### config.mk
export PLATFORM = asap7
export DESIGN_NAME = mem_port_arbiter
export DESIGN_NICKNAME = d
export VERILOG_FILES = /design/src/rtl/mem_port_arbiter_pkg.sv /design/src/rtl/mem_port_arbiter.sv
export SDC_FILE = /design/constraint.sdc
export NUM_CORES = 1
export LEC_CHECK = 0
export BUFFER_PORTS_ARGS = -buffer_cell BUFx2_ASAP7_75t_R
export CORE_ASPECT_RATIO = 1.75
export CORE_MARGIN = 1
export CORE_UTILIZATION = 45
export CORNER = TC
export DETAILED_ROUTE_END_ITERATION = 10
export GPL_TIMING_DRIVEN = 0
export PLACE_DENSITY_LB_ADDON = 0.25
export SYNTH_ARGS = -nofsm -noshare
export SYNTH_HDL_FRONTEND = slang
export SYNTH_SLANG_ARGS = --single-unit
### constraint.sdc
# times in ps, capacitances in fF
create_clock -name clk -period 375 [get_ports clk]
set_clock_uncertainty 10 [all_clocks]
set_input_delay 18.75 -clock clk [delete_from_list [all_inputs] [get_ports clk]]
set_output_delay 18.75 -clock clk [all_outputs]
set_load 2 [all_outputs]
### src/rtl/mem_port_arbiter_pkg.sv
// ----------------------------------------------------------------------------
// mem_port_arbiter_pkg
//
// Shared definitions for the memory port arbiter: FSM state encoding, the
// served-port (SRC) encoding, access size codes and the captured bus command
// record. Helper functions build the bus command for each port so the top
// level only has to choose between them.
// ----------------------------------------------------------------------------
package mem_port_arbiter_pkg;

    // Arbiter FSM states.
    typedef enum logic [1:0] {
        ST_IDLE = 2'd0,
        ST_REQ  = 2'd1,
        ST_WAIT = 2'd2,
        ST_DONE = 2'd3
    } arb_state_t;

    // Which port owns the transaction currently on the bus.
    typedef enum logic {
        SRC_FETCH = 1'b0,
        SRC_DATA  = 1'b1
    } arb_src_t;

    // Access size codes, shared between core and bus.
    typedef enum logic [1:0] {
        SIZE_BYTE = 2'd0,
        SIZE_HALF = 2'd1,
        SIZE_WORD = 2'd2
    } mem_size_t;

    // Width of the WAIT-state timeout counter.
    localparam int TIMEOUT_W = 8;

    // Everything that is driven onto the bus for one transaction. Captured
    // once when leaving IDLE and held until the transaction completes.
    typedef struct packed {
        logic        we;
        logic [1:0]  size;
        logic        uns;
        logic [31:0] addr;
        logic [31:0] wdata;
    } bus_cmd_t;

    // Instruction fetches are always unsigned-agnostic full-word reads.
    function automatic bus_cmd_t fetch_cmd(input logic [31:0] addr);
        bus_cmd_t cmd;
        cmd.we    = 1'b0;
        cmd.size  = SIZE_WORD;
        cmd.uns   = 1'b0;
        cmd.addr  = addr;
        cmd.wdata = 32'h0;
        return cmd;
    endfunction

    // A data access with both read and write raised is a write: the store
    // wins so a confused core never silently drops store data.
    function automatic bus_cmd_t data_cmd(
        input logic        write,
        input logic [1:0]  size,
        input logic        uns,
        input logic [31:0] addr,
        input logic [31:0] wdata
    );
        bus_cmd_t cmd;
        cmd.we    = write;
        cmd.size  = size;
        cmd.uns   = uns;
        cmd.addr  = addr;
        cmd.wdata = write ? wdata : 32'h0;
        return cmd;
    endfunction

endpackage

### src/rtl/mem_port_arbiter.sv
// ----------------------------------------------------------------------------
// mem_port_arbiter
//
// Shares one single-ported bus between the instruction fetch port and the
// data (load/store) port. Exactly one transaction is outstanding at a time.
// Data requests have fixed priority over fetch; a transaction that has left
// IDLE is never preempted. A WAIT-state timeout aborts a transaction whose
// response never arrives and raises a sticky bus_error.
//
// Ports
//   clk, reset              clock; synchronous active-low reset
//   fetch_address           fetch address (the fetch port always requests)
//   fetch_data, fetch_stall registered instruction word / not-yet-served
//   memory_read/_write      data port load/store request
//   memory_size             0=byte, 1=half, 2=word
//   load_store_unsigned     zero-extend loads
//   memory_address/_write_data  data address / store data
//   memory_read_data        registered load data
//   mem_stall               data access not yet served
//   bus_req .. bus_wdata    shared bus command, stable from REQ until DONE
//   bus_gnt                 bus accepted the request this cycle
//   bus_rvalid, bus_rdata   response (or write ack) and its data
//   bus_error               sticky timeout flag
// ----------------------------------------------------------------------------
module mem_port_arbiter
    import mem_port_arbiter_pkg::*;
#(
    parameter int unsigned TIMEOUT_CYCLES = 255
) (
    input  logic        clk,
    input  logic        reset,

    input  logic [31:0] fetch_address,
    output logic [31:0] fetch_data,
    output logic        fetch_stall,

    input  logic        memory_read,
    input  logic        memory_write,
    input  logic [1:0]  memory_size,
    input  logic        load_store_unsigned,
    input  logic [31:0] memory_address,
    input  logic [31:0] memory_write_data,
    output logic [31:0] memory_read_data,
    output logic        mem_stall,

    output logic        bus_req,
    output logic        bus_we,
    output logic [1:0]  bus_size,
    output logic        bus_unsigned,
    output logic [31:0] bus_addr,
    output logic [31:0] bus_wdata,
    input  logic        bus_gnt,
    input  logic        bus_rvalid,
    input  logic [31:0] bus_rdata,
    output logic        bus_error
);

    // One wider than the counter so the limit compare cannot wrap.
    localparam logic [TIMEOUT_W:0] TIMEOUT_LIMIT = (TIMEOUT_W + 1)'(TIMEOUT_CYCLES);

    arb_state_t           state;
    arb_src_t             src;
    logic [TIMEOUT_W-1:0] timeout_count;
    bus_cmd_t             cmd_q;
    bus_cmd_t             next_cmd;
    logic                 data_request;
    logic                 timeout_hit;

    assign data_request = memory_read | memory_write;

    // The counter holds the number of WAIT cycles already spent without a
    // response; this cycle is the last one allowed when count+1 hits the limit.
    assign timeout_hit = ({1'b0, timeout_count} + 1'b1) >= TIMEOUT_LIMIT;

    // Command that would be captured if IDLE is left this cycle.
    // NOTE: every combinational output gets a default before any branch so
    // no path leaves it unassigned and no latch is inferred.
    always_comb begin
        next_cmd = fetch_cmd(fetch_address);
        if (data_request) begin
            next_cmd = data_cmd(memory_write, memory_size, load_store_unsigned,
                                memory_address, memory_write_data);
        end
    end

    // NOTE: all state below is updated with non-blocking assignments so every
    // register samples the values from before the edge, independent of the
    // order the statements are written in.
    always_ff @(posedge clk) begin
        if (!reset) begin
            state            <= ST_IDLE;
            src              <= SRC_FETCH;
            timeout_count    <= '0;
            bus_req          <= 1'b0;
            cmd_q            <= '0;
            fetch_data       <= 32'h0;
            memory_read_data <= 32'h0;
            bus_error        <= 1'b0;
        end else begin
            case (state)
                // The fetch port always requests, so IDLE lasts one cycle;
                // the only decision is which port wins.
                ST_IDLE: begin
                    state   <= ST_REQ;
                    bus_req <= 1'b1;
                    cmd_q   <= next_cmd;
                    src     <= data_request ? SRC_DATA : SRC_FETCH;
                end

                // Hold the request until accepted. rvalid is ignored here.
                ST_REQ: begin
                    if (bus_gnt) begin
                        state         <= ST_WAIT;
                        bus_req       <= 1'b0;
                        timeout_count <= '0;
                    end
                end

                // Response or write ack ends the transaction; otherwise count
                // towards the timeout. gnt is ignored here.
                ST_WAIT: begin
                    if (bus_rvalid) begin
                        state <= ST_DONE;
                        if (src == SRC_FETCH) begin
                            fetch_data <= bus_rdata;
                        end else if (!cmd_q.we) begin
                            memory_read_data <= bus_rdata;
                        end
                    end else if (timeout_hit) begin
                        // Abort: the served port is released with its data
                        // register untouched and the error is latched.
                        state     <= ST_DONE;
                        bus_error <= 1'b1;
                    end else begin
                        timeout_count <= timeout_count + 1'b1;
                    end
                end

                // Single release cycle for the served port.
                ST_DONE: begin
                    state <= ST_IDLE;
                end

                default: begin
                    state <= ST_IDLE;
                end
            endcase
        end
    end

    // A port's stall drops only in the DONE cycle of its own transaction.
    // mem_stall is additionally qualified by a live data request so an idle
    // data port never reports a stall.
    assign fetch_stall = !((state == ST_DONE) && (src == SRC_FETCH));
    assign mem_stall   = data_request && !((state == ST_DONE) && (src == SRC_DATA));

    assign bus_we       = cmd_q.we;
    assign bus_size     = cmd_q.size;
    assign bus_unsigned = cmd_q.uns;
    assign bus_addr     = cmd_q.addr;
    assign bus_wdata    = cmd_q.wdata;

endmodule

==> results.txt, run 1 <==
The time the worst path needs with I/O delays and setup came out at 296 ps. The ratio of cells with drive above 1 in the final layout is 61.7%. Counting every net in the synthesized netlist gives 915. The post-layout utilization of the core is 71.3%, and the TritonCTS sink count is 145. At the pin with the least slew margin, the transition time is 94.7 ps. CTS built an H-tree with a depth of 4. The first routing iteration left 179 violations. The clock edge transition at the registers on the reported setup and hold paths works out to 16 ps.

The worst-skew pair later-pin latency was 84 ps; the post-placement cell area was 119 um2. The number of global-route vias before repair was 8758. The run gives 5.84 ps as the post-route worst hold slack.

Summed over all layers, the routed wires come to 2.82 mm. The tools report the final hold violation count as 0. The kind of capture point of the worst setup path is a flip-flop.

The power density relative to cell area is 8420 nW/um2, and the maximum vdd ir drop is 5.39 mV. The final routed DRC violation total was 0; the first-pass iteration count of the detailed router was 4. The worst pin sits at a relative slew slack of 70.4%.

The number of filler instances in the final layout was 932. The mean instance size in the synthesized netlist was 0.122 um2. Global routing consumed, on the M4 layer, 5.70% of the routing resources. The count of antenna-violating nets left after detailed routing was 0; the count of placed standard cells in the final layout, fillers left out was 1528.

Entering global routing, the biggest net connects 17 pins. Post-route cell area: 147 um2. Kind of start point of the critical path: a flip-flop. Once the floorplan was initialized, standard cells occupied 46.1% of the core. The first global-routing pass estimated 4.24 mm of wire.

The max-slew violation count is 0, and the layout overhead on the synthesized area is 54.8%. 273 I/O pins were placed. After global routing, the most crowded layer is M3. Yosys attributes the largest share of cell area to DFFHQNx1, OA211x2, NAND2x1. The type of the worst setup path is reg -> reg.

The net count of the finished layout is 1512. The number of instances in the synthesized netlist is 778, and the number of buffers on the longest clock path is 2. The Yosys warning count was 1.

In this run the worst hold path is classified as in -> reg. Half-perimeter wire length after detailed placement: 1.91 mm. In this run the worst path has a maximum fanout of 10. The buffer type at the clock tree root is BUFx4.

The routed layout has 9166 vias. The number of different library cells used by synthesis comes to 27. The final total negative setup slack was 0 ps. Setup-violating endpoint count in the final report: 0. Setup repair after global routing left no endpoint under its margin.

Sequential elements use 44.5% of the synthesized area. The floorplan die area was 276 um2; the average wire per standard cell was 1.84 um. After synthesis the netlist holds a flip-flop and latch count of 145.

The run gives 11.9% as the aggregate global-route resource usage. The core region is 206 um2. The final period utilization was 78.8%; the area used by sequential logic in the layout was 42.3 um2. The biggest area consumer among synthesized cells was DFFHQNx1. Summed over all cells, the static leakage comes to 144 nW. The share of synthesized area in the top cell type comes to 44.5%. TritonCTS created 17 clock buffers.

The run finished with clean final reports. Antenna diode count: 0. After synthesis the cells add up to 95.0 um2. Data on the critical path is required at its endpoint by 436 ps. At the worst endpoint, the arrival time is 356 ps.

TritonCTS built the clock tree. In the final layout, the multi-input gates occupy 41.8 um2. In this run the tool buffered the top-level ports with 270 buffer cells.

The initialized floorplan defines 70 standard-cell rows. After detailed routing, the number of vias per cell comes to 6.00. From bottom edge to top edge, the die measures 21.2 um. The routing usage on M3 was 26.3%. Routability-driven placement finished with a final weighted congestion of 0.572.

The M2 usage in global routing is 21.5%, and the cell count after placement is 1188. Based on the critical path, the design can be clocked at up to 3380 MHz. The die is 13.0 um wide.

The leftover overflow at the end of global routing is 0, and the number of max-capacitance violations reported is 0.
-- routing by layer --
layer  vias up  wire (um)
M7           -          0
M6           0          0
M5           0        114
M4         127        345
M3         649       1500
M2        4679        855
M1        3711          -
-- sequential cells by signal, summed over array words and instances, names as in the netlist, 2 cells and up --
name              flops
bus_wdata            32
fetch_data           32
timeout_count         8
bus_size              2
memory_read_data     32
bus_addr             32
state                 2
-- final cells by class --
cell class	count	area share (%)
flip-flops and latches	145	28.8
repair buffers	578	28.7
multi-input cells	428	28.4
inverters	144	4.28
clock buffers	27	3.71
plain buffers	61	3.16
well taps	140	2.78
clock inverters	5	0.248
-- cell families (layout without fill, tap and decap cells) --
group / after synthesis / in the layout / synth area share [%]
simple gates: 244 / 244 / 22.8
buf+inv: 205 / 815 / 11.5
compound gates: 184 / 184 / 21.2
flops: 145 / 145 / 44.5
-- cells in the mapped netlist --
master	count
AOI21x1	2
OR2x2	3
OR3x1	6
NOR2x1	9
OR5x1	2
OA221x2	1
DFFHQNx1	145
BUFx2	55
INVx1	144
AO33x2	1
AO21x1	69
AO221x1	2
OR4x1	4
NAND2x1	99
AND4x1	7
AO211x2	3
AO31x2	1
AO21x2	1
OA211x2	100
AND5x1	2
AND2x2	74
AND3x1	38
AOI211x1	1
BUFx3	4
OAI22x1	1
BUFx6f	2
OA21x2	2
-- per-stage QoR --
stage | power (mW) | worst slack, ps
3_3_place_gp | 0.707 | 98.9
5_1_grt | 1.27 | 69.5
6_report | 1.24 | 79.4
4_1_cts | 1.23 | 83.3
3_5_place_dp | 0.708 | 98.7
2_1_floorplan | 0.642 | 120
-- report_power, final --
part           switching [mW]  internal, mW  total (mW)  leakage [nW]
Combinational           0.108         0.137       0.245           103
Sequential             0.0136         0.492       0.506          32.2
Clock                   0.184         0.304       0.488          8.48
-- worst paths after layout --
| kind | to | slack [ps] | startpoint | cells past startpoint |
|---|---|---|---|---|
| max | fetch_data[1] | 79 | state[1] | 7 |
| min | bus_size[1] | 6 | memory_size[1] | 5 |
| max reg2reg | fetch_data[1] | 79 | state[1] | 7 |
| min reg2reg | bus_error | 62 | bus_error | 2 |
-- cells in the final DEF, fill, tap and decap left out --
master,instances
AND2x2,74
AND3x1,38
AND4x1,7
AND5x1,2
AO211x2,3
AO21x1,69
AO21x2,1
AO221x1,2
AO31x2,1
AO33x2,1
AOI211x1,1
AOI21x1,2
BUFx10,17
BUFx2,636
BUFx24,3
BUFx3,4
BUFx4,1
BUFx4f,3
BUFx6f,2
DFFHQNx1,145
INVx1,144
INVx3,5
NAND2x1,99
NOR2x1,9
OA211x2,100
OA21x2,2
OA221x2,1
OAI22x1,1
OR2x2,3
OR3x1,6
OR4x1,4
OR5x1,2
-- what timing repair did --
action | in CTS | in global routing
setup buffers | 0 | 0
gates resized for setup | 0 | 0
endpoints found under the hold margin | 139 | 24
hold buffers | 245 | 63
-- worst max-delay path: stages, from the launching register on --
cell      delay (ps)
DFFHQNx1          49
BUFx3             28
OR4x1             40
BUFx2             35
BUFx2             47
NAND2x1           20
OA211x2           29
BUFx2             18
No activity file was read; power rests on OpenSTA's default activity.
==> run 2, diff against run 1 <==
Clock period 375 ps to 240 ps, I/O delays scaled along.
==> results.txt, run 2 (synthesis gave the netlist of run 1 again) <==
Together, buffers and inverters on the worst path number 4. The slowest stage of the critical path is the DFFHQNx1 cell. The tools report the count of vias placed by the detailed router as 10128.

For this run, global-route usage on M3 was measured as 26.0%. In this run the most used layer during global routing was M3. On the worst path, the slowest cell contributes a delay of 59 ps. For the M2 usage in global routing, the log shows 22.4%.

Global routing used 12.2% of the available tracks across all layers. The critical path goes through BUFx3, INVx3, OR5x1, BUFx6f, BUFx12f, NAND2x1, OA211x2. The flow ran to the end, but the final reports show violations. For the number of buffers on the longest clock path, the log shows 2. Across the VDD grid, the largest voltage drop is 9.73 mV.

The worst setup path is captured at a flip-flop. In the layout the commonest cells are BUFx2, DFFHQNx1, INVx1. Dividing total power by cell area gives a power density of 12600 nW/um2. Wires add up to 3.32 mm.

The logs give 132 for the setup-violating endpoint count in the final report and 0 for the antenna diode count. The first global-routing pass estimated 4.36 mm of wire. The tools report the post-route cell area as 162 um2. The final weighted congestion in routability-driven placement is 0.570. Measured on the finished design, the core utilization comes to 78.8%.

The tools report the count of placed standard cells in the final layout, fillers left out as 1632. The die is 13.0 um wide. For the required time of the critical path, the log shows 300 ps.

Once detail routing completed, the nets flagged for antenna violations numbered 0. The final reports fail on negative setup slack. The number of port buffers came out at 270. The number of max-capacitance violations reported was 0; the transition at the pin with the smallest max-transition slack was 94.4 ps. Half-perimeter wire length after detailed placement: 1.90 mm.

The layout overhead on the synthesized area is 70.9%. In this run the worst path has a maximum fanout of 10. The leftover overflow at the end of global routing is 0, and the clock edge transition at the registers on the reported setup and hold paths is 16 ps. For the worst setup path, the data arrival time is 320 ps. In this run the static leakage power is 169 nW.

For this run, design rule violations remaining after detail routing come to 0. The tools report the worst-case setup margin in the final layout as -19.5 ps. Kind of start point of the critical path: a flip-flop. For the initial standard-cell utilization of the core, the log shows 46.1%. The kind of cell with the highest combined delay along the critical path is buffers and inverters.

Cells with a size suffix above 1 make up 65.8% of the layout. Row generation in the floorplan step produced 70 rows. Once placement finished, the instance area stood at 119 um2. In the finished design, the share of the clock period the worst path needs comes to 108%.

The number of buffers inserted during clock tree synthesis is 17. The tools report the max-slew violation count as 0. Via density per instance: 6.21.

In this run the number of H-tree levels came out at 4. The worst max-slew margin expressed relative to the limit came out at 70.5%. Leaving out fill and tap cells, the most frequent cell in the layout is BUFx2.

Entering global routing, the biggest net connects 17 pins. The time the worst path needs with I/O delays and setup came out at 259 ps. The type of the worst setup path was reg -> reg. In the final design database the tool counted 1616 nets. 273 I/O pins were placed.

The core region is 206 um2. At the placement stage, the worst setup path has a slack of -20.9 ps. Measured along the y axis, the die boundary spans 21.2 um. The violation count after the first detailed-route iteration is 112. The average wire per standard cell was 2.03 um.

For this design, the sink count on the clock tree is 145. Worst hold-check path type: in -> reg. The run gives 276 um2 as the floorplan die area. At the later pin of the worst-skew pair, clock insertion delay measures 84 ps. Including well taps, the total number of placed cells is 1188.

CTS placed an instance of BUFx4 at the clock tree root. The run gives 3.66 ps as the post-route worst hold slack. The run gives 0 as the final hold violation count.

The tools report the number of global-route vias before repair as 8977. The first-pass iteration count of the detailed router is 4. TritonCTS built the clock tree. The total power draw was 2.04 mW. For this run, the top clock speed supported by timing is 3850 MHz. The run gives 6.25% as the M4 usage in global routing. Setup repair after global routing could not meet its margin everywhere. Setup total negative slack on the finished layout was measured at -1282 ps.
-- run 2: cell types whose count changed in the layout (fill, tap and decap cells not counted), sizes merged --
| cell | previous run | this run |
|---|---|---|
| BUF | 666 | 768 |
| CKINVDC | 0 | 1 |
| INV | 149 | 150 |
-- run 2: final cells by class --
| type | count | area (um2) |
|---|---|---|
| fillers | 765 | 43.8 |
| plain buffers | 60 | 8.18 |
| clock buffers | 25 | 5.16 |
| flip-flops and latches | 145 | 42.3 |
| well taps | 140 | 4.08 |
| repair buffers | 683 | 52.5 |
| clock inverters | 7 | 0.860 |
| inverters | 144 | 6.34 |
| multi-input cells | 428 | 43.0 |
-- run 2: worst register-to-register path: cells and delay by family, from the launching register on --
family,cells,stage delay (ps)
flip-flops,1,59
AO/OA/AOI/OAI,1,29
AND/OR/NAND/NOR,2,63
buffers and inverters,4,85
-- run 2: worst paths after layout --
check / start / to / slack [ps] / depth (start not counted)
hold / removal: fetch_address[22] / bus_addr[22] / 4 / 5
setup / recovery: state[0] / memory_read_data[4] / -19 / 7
hold reg to reg: bus_error / bus_error / 45 / 1
setup reg to reg: state[0] / memory_read_data[4] / -19 / 7
-- run 2: metal layers --
layer / routed length [um] / part of all wire (%)
M2: 1000 / 30
M3: 1800 / 54
M4: 383 / 12
M5: 135 / 4.1
M6: 0 / 0
M7: 0 / 0
-- run 2: report_power, final --
group | internal (mW) | leakage (nW) | switching (mW) | total (mW)
combinational | 0.286 | 128 | 0.200 | 0.486
sequential | 0.769 | 32.2 | 0.0235 | 0.792
clock | 0.461 | 8.51 | 0.301 | 0.761
-- run 2: what timing repair did --
item	4_1_cts	5_1_grt
endpoints found under the hold margin	142	77
pin swaps	16	56
resized for setup	43	98
hold buffers	248	117
gates cloned	1	15
setup endpoints to repair	128	135
setup buffers	13	20
==> run 3, diff against run 2 <==
==> constraint.sdc (replaced) <==
# times in ps, capacitances in fF
create_clock -name clk -period 240 [get_ports clk]
set_clock_uncertainty 10 [all_clocks]
set_input_delay 0 -clock clk [delete_from_list [all_inputs] [get_ports clk]]
set_output_delay 0 -clock clk [all_outputs]
set_load 2 [all_outputs]
==> results.txt, run 3 (synthesis gave the netlist of run 1 again) <==
The average wire per standard cell was 1.96 um; the final weighted congestion in routability-driven placement was 0.570. Summing all flip-flop and latch instances after layout gives 42.3 um2. The worst hold-check path type was in -> reg.

Entering global routing, the biggest net connects 17 pins. The switching part of the total power works out to 25.6%. After routing the design area is 158 um2. For the portion of total power attributed to the clock network, the log shows 38.3%.

The worst setup path is of the reg -> reg kind. Input and output buffers added on the ports amount to 270. The H-tree generated during clock tree synthesis spans 4 levels.

The logs give 85 ps for the worst-skew pair later-pin latency and 12.3% for the aggregate global-route resource usage. The tree is rooted in a BUFx4. The tools report the worst setup timing slack at the placement stage as -20.9 ps. Worst max-slew margin expressed relative to the limit: 78.8%. The tools report the startpoint of the worst setup timing path as state[1].

From synthesis to final layout, the design area changed by 66.5%. The peak per-stage delay on the critical path is 57 ps, and the number of buffers and inverters on the critical path is 3. The clock edge transition at the registers on the reported setup and hold paths is 16 ps, and the violation count after the first detailed-route iteration is 128. The final reports fail on negative setup slack. Excluding fillers, the count of instances in the completed layout stands at 1626. In the routed layout, each cell is associated on average with a via count of 6.11. Measured on the finished design, the core utilization comes to 76.7%. TritonCTS built the clock tree.

The final routed DRC violation total came out at 0. For the final routed wirelength across all metal layers, the log shows 3.18 mm. In the final timing run, aggregate negative setup slack is -472 ps. The maximum vdd ir drop was 9.64 mV.

Setup repair after global routing could not meet its margin everywhere. For the worst setup path, the data required time is 301 ps. The tools report the standard cell core area as 206 um2. Across the run, the number of max-cap violations was 0. The library cell used most frequently in the layout, excluding fill and tap cells, is BUFx2. Power spread over the standard cell area amounts to 12600 nW/um2. The kind of capture point of the worst setup path is a flip-flop. The die is 13.0 um wide. The switching power was 509 uW. The number of global-route vias before repair was 9103. The static leakage came out at 161 nW. For the final hold violation count, the log shows 0. Time the worst path needs with I/O delays and setup: 255 ps.

The share of total power dissipated in sequential elements is 39.8%. The tools report the area of the multi-input gates as 42.8 um2. The run gives 21.9% as the combinational share of power. The floorplan has 70 rows.

The logs give 3920 MHz for the maximum clock frequency and 17 for the number of buffers inserted during clock tree synthesis. The setup-violating endpoint count in the final report came out at 68. On the critical path the largest part of the delay comes from simple AND/OR/NAND/NOR gates. Leaving out fill and tap cells, the most frequent cells in the layout are BUFx2, DFFHQNx1, INVx1.

The die covers 276 um2. The tools report the max-slew violation count as 0. The total power draw came out at 1.99 mW. Once placement finished, the instance area stood at 119 um2. The startpoint identified for the worst hold timing path is load_store_unsigned.

Traced cell by cell, the critical path runs through BUFx2, AND2x2, BUFx6f, BUFx6f, AND3x1, AO21x1, AND2x2. The count of vias placed by the detailed router is 9934, and the cell internal power dissipation is 1.48 mW. The run finished, with violations left.

Across all hold checks on the routed design, the worst slack comes to 4.50 ps. For this run, the detailed router's first-pass iteration total came to 4. The logs give 0 for the leftover overflow at the end of global routing and 4.42 mm for the global-route wire length before repair.

In this run the worst path has a maximum fanout of 11. The tools report the startpoint of the worst-slack reg-to-reg timing path as state[1]. Once the floorplan was initialized, standard cells occupied 46.1% of the core. For flop-to-flop paths, the worst setup slack is -15 ps. For the antenna diode count, the log shows 0. The final period utilization is 106%, and the transition at the pin with the smallest max-transition slack is 67.8 ps. The detail route stage leaves a number of antenna-violating nets equal to 0. During I/O placement, the number of pins put on the boundary was 273. Including well taps, the total number of placed cells is 1188. In this run the vertical extent of the chip is 21.2 um. Clock tree synthesis found a total of 145 sinks. The post-route netlist has 65.4% of its cells at a drive strength greater than 1. The run gives 1.90 mm as the half-perimeter wire length after detailed placement. Arrival time reported for the critical path endpoint: 316 ps.

STA classifies the critical path startpoint as a flip-flop. After the last flow step, the layout net total stands at 1610. The clock passes through at most 2 buffers. Slowest cell on the critical path: DFFHQNx1. The worst-case setup margin in the final layout was -15.1 ps; the number of filler instances in the final layout was 795.
## run 3: worst min-delay path, stage by stage
cell and delay, ps:
BUFx2 15, BUFx2 17, BUFx2 17, AND3x1 14, BUFx2 17, AO21x1 16
AND2x2 18
## run 3: repair_timing
item / in CTS / in global routing
pin swaps: 23 / 13
hold endpoints to repair: 143 / 69
resized for setup: 49 / 16
setup endpoints to repair: 127 / 115
hold buffers: 250 / 129
setup buffers: 11 / 10
gates cloned: 6 / 1
## run 3: power groups by stage
stage	Combinational (mW)	Sequential (mW)	Clock, mW
2_1_floorplan	0.195	0.810	0
3_3_place_gp	0.297	0.812	0
3_5_place_dp	0.298	0.812	0
4_1_cts	0.383	0.790	0.763
5_1_grt	0.452	0.791	0.785
6_report	0.435	0.791	0.761
## run 3: metal layers
metal	track usage (%)	routed length, um	up-vias
M6	0	0	0
M3	26.7	1690	743
M7	0	0	-
M4	5.97	386	140
M2	22.9	969	5144
M5	4.23	133	0
M1	-	-	3907
## run 3: final cells by class
cell class	count	area share, %
multi-input cells	428	27.0
clock inverters	7	0.544
well taps	140	2.58
repair buffers	677	31.8
clock buffers	25	3.26
inverters	144	3.98
flip-flops and latches	145	26.7
plain buffers	60	4.03
## run 3: worst paths after layout
| kind | cells past startpoint | end |
|---|---|---|
| setup / recovery | 7 | bus_wdata[7] |
| hold / removal | 7 | bus_unsigned |
| setup reg to reg | 7 | bus_wdata[7] |
| hold reg to reg | 1 | bus_error |
